--- config.mk ---
export PLATFORM = ihp-sg13g2
export DESIGN_NAME = feature_rd_seq
export DESIGN_NICKNAME = d
export VERILOG_FILES = /design/src/rtl/feature_rd_seq.sv
export SDC_FILE = /design/constraint.sdc
export NUM_CORES = 1
export LEC_CHECK = 0
export BUFFER_PORTS_ARGS = -buffer_cell sg13g2_buf_2
export CAP_MARGIN = 0
export CORE_ASPECT_RATIO = 0.7
export CORE_UTILIZATION = 43
export DETAILED_ROUTE_END_ITERATION = 12
export GPL_TIMING_DRIVEN = 0
export MAX_ROUTING_LAYER = Metal4
export PLACE_DENSITY = 0.68
export SLEW_MARGIN = 40
export SYNTH_ARGS = -nofsm -noshare
export SYNTH_HDL_FRONTEND = slang
export SYNTH_SLANG_ARGS = --single-unit
--- constraint.sdc ---
create_clock -name i_clk -period 1.44 [get_ports i_clk]
set_input_delay 0.216 -clock i_clk [delete_from_list [all_inputs] [get_ports i_clk]]
set_output_delay 0.216 -clock i_clk [all_outputs]
set_load 0.1 [all_outputs]
--- src/rtl/feature_rd_seq.sv ---
// feature_rd_seq: walks the 8x512 banked feature RAM for one fetch descriptor,
// issuing one read per cycle. Returned words go out through a 2-entry in-order
// buffer with valid/ready handshaking.
// Ports:
//   i_clk, i_rst                  clock, synchronous active-high reset
//   i_start, i_bank_en,           descriptor: start pulse, bank enable vector,
//   i_ram_start, i_ram_stop       start offset in first bank, stop offset in last bank
//   o_ram_en, o_ram_addr          one-hot bank read enable and in-bank address
//   i_ram_rdata                   bank read data, 1-cycle latency
//   o_feat_valid, i_feat_ready    output handshake
//   o_feat_data, o_feat_idx,      feature word, global index, last-word marker
//   o_feat_last
//   o_busy, o_done, o_err         status: busy, completion pulse, rejected descriptor
module feature_rd_seq #(
    parameter int unsigned DATA_W = 16
) (
    input  logic                  i_clk,
    input  logic                  i_rst,
    input  logic                  i_start,
    input  logic [7:0]            i_bank_en,
    input  logic [8:0]            i_ram_start,
    input  logic [8:0]            i_ram_stop,
    output logic [7:0]            o_ram_en,
    output logic [8:0]            o_ram_addr,
    input  logic [8*DATA_W-1:0]   i_ram_rdata,
    output logic                  o_feat_valid,
    input  logic                  i_feat_ready,
    output logic [DATA_W-1:0]     o_feat_data,
    output logic [11:0]           o_feat_idx,
    output logic                  o_feat_last,
    output logic                  o_busy,
    output logic                  o_done,
    output logic                  o_err
);

    localparam int unsigned ENT_W = DATA_W + 13;

    typedef enum logic [1:0] {S_IDLE, S_RUN, S_DRAIN, S_DONE} state_t;

    state_t             r_state, w_next;

    logic [2:0]         r_bank, r_last_bank, r_infl_bank;
    logic [8:0]         r_addr, r_stop;
    logic               r_err;
    logic               r_inflight;
    logic [11:0]        r_infl_idx;
    logic               r_infl_last;
    logic [1:0]         r_count;
    logic [ENT_W-1:0]   r_slot0, r_slot1;

    logic [2:0]         w_first, w_lastb;
    logic               w_desc_err;
    logic               w_pop, w_push, w_issue, w_at_stop;
    logic [DATA_W-1:0]  w_rd_word;
    logic [ENT_W-1:0]   w_new;

    // Lowest and highest enabled bank of the incoming descriptor.
    always_comb begin
        w_first = '0;
        w_lastb = '0;
        for (int b = 0; b < 8; b++) begin
            if (i_bank_en[7-b]) w_first = 3'(7 - b);
            if (i_bank_en[b])   w_lastb = 3'(b);
        end
    end

    assign w_desc_err = (i_bank_en == 8'd0) ||
                        ((w_first == w_lastb) && (i_ram_stop < i_ram_start));

    assign o_feat_valid = (r_count != 2'd0);
    assign w_pop        = o_feat_valid && i_feat_ready;
    assign w_push       = r_inflight;
    assign w_at_stop    = (r_bank == r_last_bank) && (r_addr == r_stop);

    // Issue only when the word cannot overflow the buffer once it returns.
    assign w_issue = (r_state == S_RUN) &&
                     ((3'(r_count) + 3'(r_inflight) - 3'(w_pop)) < 3'd2);

    assign w_rd_word = i_ram_rdata[32'(r_infl_bank) * DATA_W +: DATA_W];
    assign w_new     = {r_infl_last, r_infl_idx, w_rd_word};

    assign o_feat_last = r_slot0[ENT_W-1];
    assign o_feat_idx  = r_slot0[ENT_W-2 -: 12];
    assign o_feat_data = r_slot0[DATA_W-1:0];

    // State register.
    always_ff @(posedge i_clk) begin
        if (i_rst) r_state <= S_IDLE;
        else       r_state <= w_next;
    end

    // Next-state logic.
    always_comb begin
        w_next = r_state;
        case (r_state)
            S_IDLE:  if (i_start) w_next = w_desc_err ? S_DONE : S_RUN;
            S_RUN:   if (w_issue && w_at_stop) w_next = S_DRAIN;
            // Finish as soon as the final beat is being accepted.
            S_DRAIN: if (!r_inflight &&
                         ((r_count == 2'd0) || ((r_count == 2'd1) && w_pop)))
                         w_next = S_DONE;
            S_DONE:  w_next = S_IDLE;
            default: w_next = S_IDLE;
        endcase
    end

    // Output decode.
    always_comb begin
        o_busy     = (r_state == S_RUN) || (r_state == S_DRAIN);
        o_done     = (r_state == S_DONE);
        o_err      = (r_state == S_DONE) && r_err;
        o_ram_en   = w_issue ? (8'd1 << r_bank) : 8'd0;
        o_ram_addr = r_addr;
    end

    // Address walk, in-flight tracking and output buffer.
    always_ff @(posedge i_clk) begin
        if (i_rst) begin
            r_bank      <= '0;
            r_addr      <= '0;
            r_last_bank <= '0;
            r_stop      <= '0;
            r_err       <= 1'b0;
            r_inflight  <= 1'b0;
            r_infl_bank <= '0;
            r_infl_idx  <= '0;
            r_infl_last <= 1'b0;
            r_count     <= '0;
            r_slot0     <= '0;
            r_slot1     <= '0;
        end else begin
            if ((r_state == S_IDLE) && i_start) begin
                r_bank      <= w_first;
                r_addr      <= i_ram_start;
                r_last_bank <= w_lastb;
                r_stop      <= i_ram_stop;
                r_err       <= w_desc_err;
            end else if (w_issue && !w_at_stop) begin
                if (r_addr == 9'd511) begin
                    r_addr <= '0;
                    r_bank <= 3'(r_bank + 3'd1);
                end else begin
                    r_addr <= 9'(r_addr + 9'd1);
                end
            end

            r_inflight <= w_issue;
            if (w_issue) begin
                r_infl_bank <= r_bank;
                r_infl_idx  <= {r_bank, r_addr};
                r_infl_last <= w_at_stop;
            end

            case ({w_push, w_pop})
                2'b10: begin
                    if (r_count == 2'd0) r_slot0 <= w_new;
                    else                 r_slot1 <= w_new;
                    r_count <= 2'(r_count + 2'd1);
                end
                2'b01: begin
                    r_slot0 <= r_slot1;
                    r_count <= 2'(r_count - 2'd1);
                end
                2'b11: begin
                    if (r_count == 2'd1) begin
                        r_slot0 <= w_new;
                    end else begin
                        r_slot0 <= r_slot1;
                        r_slot1 <= w_new;
                    end
                end
                default: ;
            endcase
        end
    end

endmodule
==> impl_metrics.env, run 1 <==
export IMPL_hold_viol=0
export IMPL_r2r_worst_path_cells=11
export IMPL_switching_power_mw=2.09
export IMPL_dr_wl_metal3_um=17700
export IMPL_placement_io_buffers=205
export IMPL_viasPerCell=5.61
export IMPL_synth_top_area_share_pct=43.9
export IMPL_dr_pass1_iters=4
export IMPL_holdBufCountCts=0
export IMPL_core_area_sq_mm=0.0255
export IMPL_seqPwrFrac_pct=49.2
export IMPL_combPwrFrac_pct=20.6
export IMPL_ios=208
export IMPL_cap_viol_max_count=0
export IMPL_routed_wl_metal4_um=398
export IMPL_yosysWarnings=1
export IMPL_setup_viol=8
export IMPL_grt_pass1_vias=6690
export IMPL_cp_slowest_cell="and3_2"
export IMPL_worst_slew_pin_slew_ns=0.397
export IMPL_synthesis_area_sq_mm=0.0113
export IMPL_clockPowerShare_pct=30.2
export IMPL_crit_start="r_count[1]"
export IMPL_synth_comb_area_leader="simple AND/OR/NAND/NOR gates"
export IMPL_r2r_end="r_slot0[15]"
export IMPL_die_area_sq_mm=0.0390
export IMPL_whs_ns=0.0953
export IMPL_cts_root_buffer="buf_8"
export IMPL_synth_compound_area_share_pct=10.0
export IMPL_yosys_area_share_simple_pct=23.3
export IMPL_synth_xor_area_share_pct=2.06
export IMPL_netlist_cell_type_count=33
export IMPL_status="complete, but fails checks"
export IMPL_timing_fmax_mhz=606
export IMPL_clk_path_buf_depth=2
export IMPL_diodes=0
export IMPL_fillers=1362
export IMPL_start_util_pct=44.2
export IMPL_via_count=6092
export IMPL_synthCells=678
export IMPL_row_count=35
export IMPL_wl_metal2_um=14900
export IMPL_cp_top_family="buffers and inverters"
export IMPL_start_kind="register"
export IMPL_setup_ws_ns=-0.211
export IMPL_rrSetupSlack_ns=0.02
export IMPL_clock_sinks=101
export IMPL_crit_path_max_fanout=4
export IMPL_ant_nets=0
export IMPL_swShare_pct=24.7
export IMPL_cp_depth=8
export IMPL_cts_tree="done"
export IMPL_drv_slew=0
export IMPL_fin_area_sq_mm=0.0158
export IMPL_cp_required_ns=1.22
export IMPL_syn_avg_cell_area_sq_um=16.6
export IMPL_dpl_cell_area_sq_mm=0.0143
export IMPL_slew_headroom_pct=84.2
export IMPL_ys_top_cells_by_area="dfrbpq_1 44%, mux4_1 11%, nand2_1 5.3%"
export IMPL_cp_endpoint="o_ram_en[5]"
export IMPL_p_per_area_mw_per_mm2=537
export IMPL_hold_class="in2reg"
export IMPL_tapCellCount=0
export IMPL_timing_rr_start="r_count[1]"
export IMPL_hold_depth=3
export IMPL_cp_arrival_ns=1.44
export IMPL_final_nets=1235
export IMPL_h_tree_depth=4
export IMPL_crit_chain="buf_2, buf_8, o21ai_1, buf_1, and3_2, nand2_2, nor2_2, buf_4"
export IMPL_synthMuxAreaShare_pct=15.3
export IMPL_endpoint_kind="primary output"
export IMPL_die_height_um=170
export IMPL_routed_wl_um=32900
export IMPL_violations="max-fanout violations, negative setup slack"
export IMPL_slowest_delay_ns=0.23
export IMPL_area_growth_pct=39.7
export IMPL_yosysTopAreaCell="dfrbpq_1"
export IMPL_ys_seq_elements=101
export IMPL_finClkSkew_ns=0.00502
export IMPL_grt_pass1_wl_um=48400
export IMPL_clock_latency_ns=0.30
export IMPL_drive_above_1_share_pct=29.2
export IMPL_grt_ovfl_total=0
export IMPL_place_detailed_hpwl_um=26600
export IMPL_drc_errors=0
export IMPL_p_leak_nw=707
export IMPL_fanout_violations=1
export IMPL_antenna_found_initial=0
export IMPL_crit_type="reg2out"
export IMPL_min_period_ns=1.65
export IMPL_wl_per_cell_um=30.3
export IMPL_vdd_drop_max_mv=7.90
export IMPL_track_usage_pct=15.5
export IMPL_gp_congestion=0.855
export IMPL_rsz0062_at_grt="true"
export IMPL_die_w_um=229
export IMPL_fin_crit_sh_pct=115
export IMPL_clkTransAtPathRegs_ns=0.03
export IMPL_cts_inserted_buffers=17
export IMPL_seq_area_frac_synth_pct=43.9
export IMPL_p_int_mw=6.37
export IMPL_crit_buf_inv=4
export IMPL_grt_max_degree=17
export IMPL_drt_iter0_markers=300
stage by stage:
step	cells	total power [mW]	utilization (%)	setup TNS (ns)	setup slack, ns
global route	1086	8.72	61.7	-2.44	-0.273
floorplan	778	5.24	-	-1.51	-0.342
detailed placement	1031	5.79	56.0	-22.71	-0.690
finish	1086	8.46	61.7	-1.36	-0.211
CTS	1079	8.46	61.3	-3.06	-0.343
global placement	983	5.71	54.7	-0.950	-0.140
per-layer routing:
metal	up-vias	track usage [%]	share of wire, %
Metal5	-	-	0
Metal4	0	0.0341	1.2
Metal3	84	21.9	54
Metal2	2807	22.8	45
Metal1	3201	-	-
layout make-up:
type	instances	area, sq um	share of cell area (%)
clock inverters	11	59.9	0.380
plain buffers	55	528	3.35
flip-flops and latches	101	4970	31.5
repair buffers	283	2780	17.6
multi-input cells	500	5840	37.1
clock buffers	17	749	4.76
inverters	18	98.0	0.622
tie cells	101	733	4.65
flip-flops by register name, indices dropped and copies added (netlist names):
register / cells
r_infl_bank: 3
r_inflight: 1
r_stop: 9
o_ram_addr: 9
r_slot1: 29
r_infl_idx: 9
r_err: 1
r_last_bank: 3
r_infl_last: 1
r_bank: 3
r_state: 2
r_slot0: 29
r_count: 2
synth_stat cells:
cell,instances
dfrbpq_1,101
a21o_1,4
buf_8,2
xnor2_1,14
nor4_1,8
nor3_2,7
xor2_1,2
mux2_1,28
buf_2,20
or4_1,2
nor2_2,1
nor2b_1,11
buf_4,2
mux4_1,32
tiehi,1
a221oi_1,6
and3_1,2
nand2b_1,22
nand4_1,7
or2_1,5
nor3_1,50
a22oi_1,7
nand3b_1,3
o21ai_1,54
or3_1,1
nor2_1,76
nor4_2,2
nand2_1,82
nand3_1,22
buf_1,34
a21oi_1,47
inv_1,18
and2_1,5
power groups by stage:
stage               clock network, mW  registers [mW]  logic, mW
finish                           2.56            4.16       1.74
global route                     2.69            4.17       1.86
CTS                              2.57            4.15       1.74
detailed placement                  0            4.18       1.61
global placement                    0            4.18       1.53
floorplan                           0            4.53      0.707
how the worst min path moves through the flow:
stage,startpoint,to
floorplan,r_err,r_err
global placement,r_slot0[6],r_slot0[6]
detailed placement,r_slot0[6],r_slot0[6]
CTS,i_ram_stop[0],r_stop[0]
global route,i_ram_stop[2],r_stop[2]
finish,i_ram_stop[0],r_stop[0]
layout by cell type, fill, tap and decap left out, types with 32 or more instances in the layout:
cell type / Yosys / routed
nor3_1: 50 / 44
buf_1: 34 / 78
a21oi_1: 47 / 47
tiehi: 1 / 101
dfrbpq_1: 101 / 90
buf_2: 20 / 231
o21ai_1: 54 / 54
mux4_1: 32 / 32
nor2_1: 76 / 72
nand2_1: 82 / 80
worst reg2reg max path, stage delays in order (launching register included):
cell and delay [ns]:
dfrbpq_1 0.17, buf_2 0.08, buf_8 0.08, nor2_1 0.08, inv_1 0.09, a21oi_1 0.13
buf_2 0.13, buf_4 0.14, buf_1 0.11, buf_2 0.14, nand3_1 0.10, o21ai_1 0.05
logic make-up (layout without fill, tap and decap cells):
logic type             count (synthesis)  after routing
other                                  1            101
AND/OR/NAND/NOR                      306            306
AO/OA/AOI/OAI                        118            118
XOR/XNOR                              16             16
buffers and inverters                 76            384
multiplexers                          60             60
flip-flops                           101            101
what timing repair did:
action / 4_1_cts / 5_1_grt
pin swaps: 13 / 11
endpoints found under the setup margin: 88 / 76
hold endpoints to repair: 0 / 0
setup buffers: 26 / 16
resized for setup: 69 / 29
Power figures use the tool's default switching activity.
==> run 2, diff against run 1 <==
clock period = 1.7 ns   (was 1.44 ns; I/O delays follow)
==> run 2 against run 1 <==
  * The run still ends with max-fanout violations, negative setup slack unresolved
  * Clock power decreased by 16%
  * Design area decreased by 2.2%
  * Sequential cell count did not move
  * Hold slack improved by 0.048 ns
  * Via count shrank 1.3%
  * Combinational power is 19% lower
  * Power is 16% lower
  * Largest cell class unchanged
  * Highest routed layer unchanged
==> impl_metrics.env, run 2 (synthesized netlist as in run 1, its figures left out) <==
export IMPL_final_nets=1221
export IMPL_crit_chain="buf_8, nor2b_1, o21ai_1, nand3_1, buf_4, buf_16, nor4_2, buf_8"
export IMPL_worst_slew_pin_slew_ns=0.425
export IMPL_ios=208
export IMPL_grt_ovfl_total=0
export IMPL_start_util_pct=44.2
export IMPL_placement_io_buffers=205
export IMPL_timing_rr_start="r_bank[2]"
export IMPL_clk_path_buf_depth=2
export IMPL_die_height_um=170
export IMPL_diodes=0
export IMPL_fin_crit_sh_pct=101
export IMPL_clock_latency_ns=0.31
export IMPL_endpoint_kind="primary output"
export IMPL_routed_wl_um=31300
export IMPL_grt_max_degree=17
export IMPL_timing_fmax_mhz=582
export IMPL_power_mw=7.08
export IMPL_die_area_sq_mm=0.0390
export IMPL_slew_headroom_pct=83.1
export IMPL_clkTransAtPathRegs_ns=0.03
export IMPL_grt_pass1_vias=6724
export IMPL_tapCellCount=0
export IMPL_hp_start="i_ram_stop[1]"
export IMPL_core_area_sq_mm=0.0255
export IMPL_gp_congestion=0.778
export IMPL_drt_iter0_markers=326
export IMPL_h_tree_depth=4
export IMPL_fin_area_sq_mm=0.0154
export IMPL_ant_nets=0
export IMPL_start_kind="register"
export IMPL_rsz0062_at_grt="true"
export IMPL_dpl_cell_area_sq_mm=0.0143
export IMPL_final_common_cell="buf_2"
export IMPL_violations="max-fanout violations, negative setup slack"
export IMPL_drive_above_1_share_pct=26.6
export IMPL_crit_start="r_inflight"
export IMPL_top_regs="r_slot0 x29, r_slot1 x29"
export IMPL_viasPerCell=5.61
export IMPL_slowest_delay_ns=0.20
export IMPL_setup_viol=1
export IMPL_grt_pass1_wl_um=47400
export IMPL_holdBufCountCts=0
export IMPL_dr_pass1_iters=4
export IMPL_cts_root_buffer="buf_8"
export IMPL_crit_type="reg2out"
export IMPL_p_leak_nw=715
export IMPL_via_count=6015
export IMPL_p_per_area_mw_per_mm2=460
export IMPL_cp_slowest_cell="dfrbpq_2"
export IMPL_crit_path_max_fanout=8
export IMPL_track_usage_pct=15.0
export IMPL_place_detailed_hpwl_um=26000
export IMPL_cts_tree="done"
export IMPL_cts_inserted_buffers=17
export IMPL_row_count=35
export IMPL_cp_arrival_ns=1.46
export IMPL_vdd_drop_max_mv=27.4
export IMPL_whs_ns=0.144
export IMPL_drv_slew=0
export IMPL_fillers=1410
export IMPL_area_growth_pct=36.6
export IMPL_setup_tns_ns=-0.0197
export IMPL_hold_class="in2reg"
export IMPL_cp_top_family="buffers and inverters"
export IMPL_status="complete, but fails checks"
export IMPL_fanout_violations=1
export IMPL_min_period_ns=1.72
export IMPL_setup_ws_ns=-0.0197
export IMPL_mostFrequentLayoutCells="227 x buf_2, 101 x tiehi, 100 x dfrbpq_1"
export IMPL_antenna_found_initial=0
export IMPL_finClkSkew_ns=0.0164
export IMPL_die_w_um=229
export IMPL_clock_sinks=101
export IMPL_hold_viol=0
export IMPL_cap_viol_max_count=0
export IMPL_crit_top_cell="buf_8"
export IMPL_wl_per_cell_um=29.2
export IMPL_drc_errors=0
export IMPL_crit_buf_inv=4
export IMPL_cp_required_ns=1.44
-- run 2: per-layer routing --
metal | wire [um] | track usage, %
Metal2 | 15300 | 23.9
Metal3 | 15700 | 19.7
Metal4 | 278 | 0
Metal5 | 0 | -
-- run 2: repair_timing --
item                                    4_1_cts  5_1_grt
setup buffers                                23        3
gates resized for setup                      40       12
hold endpoints to repair                      0        0
pin swaps                                     6       10
endpoints found under the setup margin       34       38
-- run 2: report_power, final --
group | total [mW] | internal [mW] | switching (mW)
Clock | 2.16 | 1.43 | 0.732
Combinational | 1.41 | 0.488 | 0.925
Sequential | 3.51 | 3.43 | 0.0792
-- run 2: worst paths after layout --
path	to	depth (start not counted)	slack, ns
worst max register to register	r_state[1]	9	0.05
worst min register to register	r_slot0[13]	2	0.29
worst min-delay path	r_stop[1]	3	0.14
worst max-delay path	o_ram_en[0]	8	-0.02
-- run 2: per-stage QoR --
| stage | util [%] | cells | setup WS, ns |
|---|---|---|---|
| detailed placement | 55.9 | 1030 | -0.449 |
| CTS | 60.4 | 1074 | -0.0693 |
| global placement | 54.6 | 983 | 0.0561 |
| finish | 60.3 | 1072 | -0.0197 |
| floorplan | - | 778 | -0.148 |
| global route | 60.3 | 1072 | -0.105 |
-- run 2: worst register-to-register path: stages (launching register included) --
cell      delay (ns)
dfrbpq_1        0.17
buf_2           0.07
buf_2           0.15
xnor2_1         0.13
nand4_1         0.18
nor3_2          0.19
buf_2           0.15
buf_4           0.14
nand3_1         0.16
a221oi_1        0.17
-- run 2: area by class of cell --
type / count / area, sq um / area share [%]
plain buffers: 55 / 464 / 3.01
clock buffers: 17 / 749 / 4.86
clock inverters: 11 / 59.9 / 0.389
inverters: 18 / 98.0 / 0.636
multi-input cells: 500 / 5820 / 37.7
flip-flops and latches: 101 / 4950 / 32.1
tie cells: 101 / 733 / 4.76
repair buffers: 269 / 2540 / 16.5
==> run 3, diff against run 2 <==
PLACE_DENSITY = not set   (was 0.68)
PLACE_DENSITY_LB_ADDON = 0.1   (was not set)
SETUP_SLACK_MARGIN = 0.1   (was not set)
==> run 3 against run 2 <==
  * The flow still finishes with violations (max-fanout violations, negative setup slack)
  * Critical path depth up 14
  * Die area unchanged
  * Count of clock-buffer cells in the layout unchanged
  * Setup slack worse by 0.46 ns
  * Power up 1.5%
  * Sequential power about the same
  * Clock skew down 0.0037 ns
  * Fmax down 21%
==> impl_metrics.env, run 3 (synthesized netlist as in run 1, its figures left out) <==
export IMPL_start_util_pct=44.2
export IMPL_clk_path_buf_depth=2
export IMPL_start_kind="register"
export IMPL_grt_max_degree=17
export IMPL_drive_above_1_share_pct=27.3
export IMPL_globalRoutemetal3Util_pct=21.8
export IMPL_clkTransAtPathRegs_ns=0.03
export IMPL_cts_root_buffer="buf_8"
export IMPL_diodes=0
export IMPL_dr_pass1_iters=4
export IMPL_hold_class="in2reg"
export IMPL_crit_start="r_inflight"
export IMPL_timing_fmax_mhz=458
export IMPL_cap_viol_max_count=0
export IMPL_die_w_um=229
export IMPL_post_place_ws_ns=-0.468
export IMPL_rsz0062_at_grt="true"
export IMPL_gr_max_usage_layer="Metal2"
export IMPL_holdBufCountCts=0
export IMPL_finClkSkew_ns=0.0128
export IMPL_track_usage_pct=15.5
export IMPL_fin_cells=1095
export IMPL_violations="max-fanout violations, negative setup slack"
export IMPL_power_mw=7.19
export IMPL_metal2_usage_pct=22.6
export IMPL_setup_ws_ns=-0.485
export IMPL_clock_sinks=101
export IMPL_grt_ovfl_total=0
export IMPL_via_count=6144
export IMPL_worst_slew_pin_slew_ns=0.379
export IMPL_fin_crit_sh_pct=129
export IMPL_final_common_cell="buf_2"
export IMPL_fin_util_pct=61.8
export IMPL_vdd_drop_max_mv=12.8
export IMPL_core_area_sq_mm=0.0255
export IMPL_p_leak_nw=715
export IMPL_row_count=35
export IMPL_tapCellCount=0
export IMPL_cts_inserted_buffers=17
export IMPL_die_height_um=170
export IMPL_place_detailed_hpwl_um=26800
export IMPL_crit_type="reg2reg"
export IMPL_cts_tree="done"
export IMPL_dp_cells=1031
export IMPL_fin_area_sq_mm=0.0158
export IMPL_grt_pass1_wl_um=48500
export IMPL_timing_rr_start="r_inflight"
export IMPL_ios=208
export IMPL_drt_iter0_markers=246
export IMPL_drv_slew=0
export IMPL_ant_nets=0
export IMPL_antenna_found_initial=0
export IMPL_h_tree_depth=4
export IMPL_whs_ns=0.136
export IMPL_area_growth_pct=40.0
export IMPL_cp_required_ns=1.85
export IMPL_grt_pass1_vias=6756
export IMPL_setup_tns_ns=-2.80
export IMPL_gp_congestion=0.843
export IMPL_final_nets=1244
export IMPL_mostFrequentLayoutCells="231 x buf_2, 101 x tiehi, 100 x dfrbpq_1"
export IMPL_min_period_ns=2.18
export IMPL_slew_headroom_pct=84.9
export IMPL_hp_start="i_ram_stop[0]"
export IMPL_crit_path_max_fanout=4
export IMPL_drc_errors=0
export IMPL_hold_viol=0
export IMPL_dpl_cell_area_sq_mm=0.0143
export IMPL_viasPerCell=5.61
export IMPL_setup_viol=11
export IMPL_cp_arrival_ns=2.34
export IMPL_endpoint_kind="register"
export IMPL_placement_io_buffers=205
export IMPL_top_regs="r_slot0 x29, r_slot1 x29"
export IMPL_status="complete, but fails checks"
export IMPL_p_per_area_mw_per_mm2=456
export IMPL_routed_wl_um=33000
export IMPL_grtUsagemetal4_pct=0.114
export IMPL_die_area_sq_mm=0.0390
export IMPL_wl_per_cell_um=30.2
export IMPL_fanout_violations=1
export IMPL_clock_latency_ns=0.30
## run 3: cell types whose count changed in the layout (fill, tap and decap cells not counted), sizes merged
| cell | delta |
|---|---|
| buf | +23 |
## run 3: worst max-delay path, cell delays in order, from the launching register on
cell	delay (ns)
dfrbpq_2	0.18
buf_8	0.08
buf_16	0.07
nor2b_1	0.07
o21ai_1	0.14
nand3_1	0.15
buf_1	0.10
buf_1	0.07
buf_2	0.08
buf_2	0.08
buf_1	0.07
buf_1	0.07
buf_1	0.06
buf_1	0.06
buf_1	0.07
buf_1	0.07
buf_1	0.07
buf_1	0.07
buf_1	0.07
buf_2	0.09
nor4_2	0.17
nor3_1	0.07
nor3_1	0.10
## run 3: layout make-up
class                      instances  area [sq um]
tie                              101           733
fill                            1326          9750
sequential                       101          4950
multi-input combinational        500          5810
timing repair buffer             289          2820
inverter                          18          98.0
clock buffer                      17           749
buffer                            58           562
clock inverter                    11          59.9
## run 3: final timing paths
kind | slack, ns | cells past startpoint | end
max reg2reg | -0.48 | 22 | o_ram_addr[8]
min | 0.14 | 3 | r_stop[0]
max | -0.48 | 22 | o_ram_addr[8]
min reg2reg | 0.29 | 2 | r_slot0[8]
## run 3: report_power, final
group / switching, mW / total (mW) / internal [mW]
Clock: 0.735 / 2.16 / 1.43
Sequential: 0.0797 / 3.51 / 3.43
Combinational: 0.959 / 1.52 / 0.558
## run 3: layer usage
| metal | up-vias | wire length (um) |
|---|---|---|
| Metal1 | 3221 | - |
| Metal2 | 2830 | 14700 |
| Metal3 | 93 | 17600 |
| Metal4 | 0 | 732 |
| Metal5 | - | 0 |
## run 3: timing repair
item	in CTS	in global routing
endpoints found under the hold margin	0	0
pin swaps	11	11
setup buffers	25	11
gates resized for setup	49	27
endpoints found under the setup margin	50	62
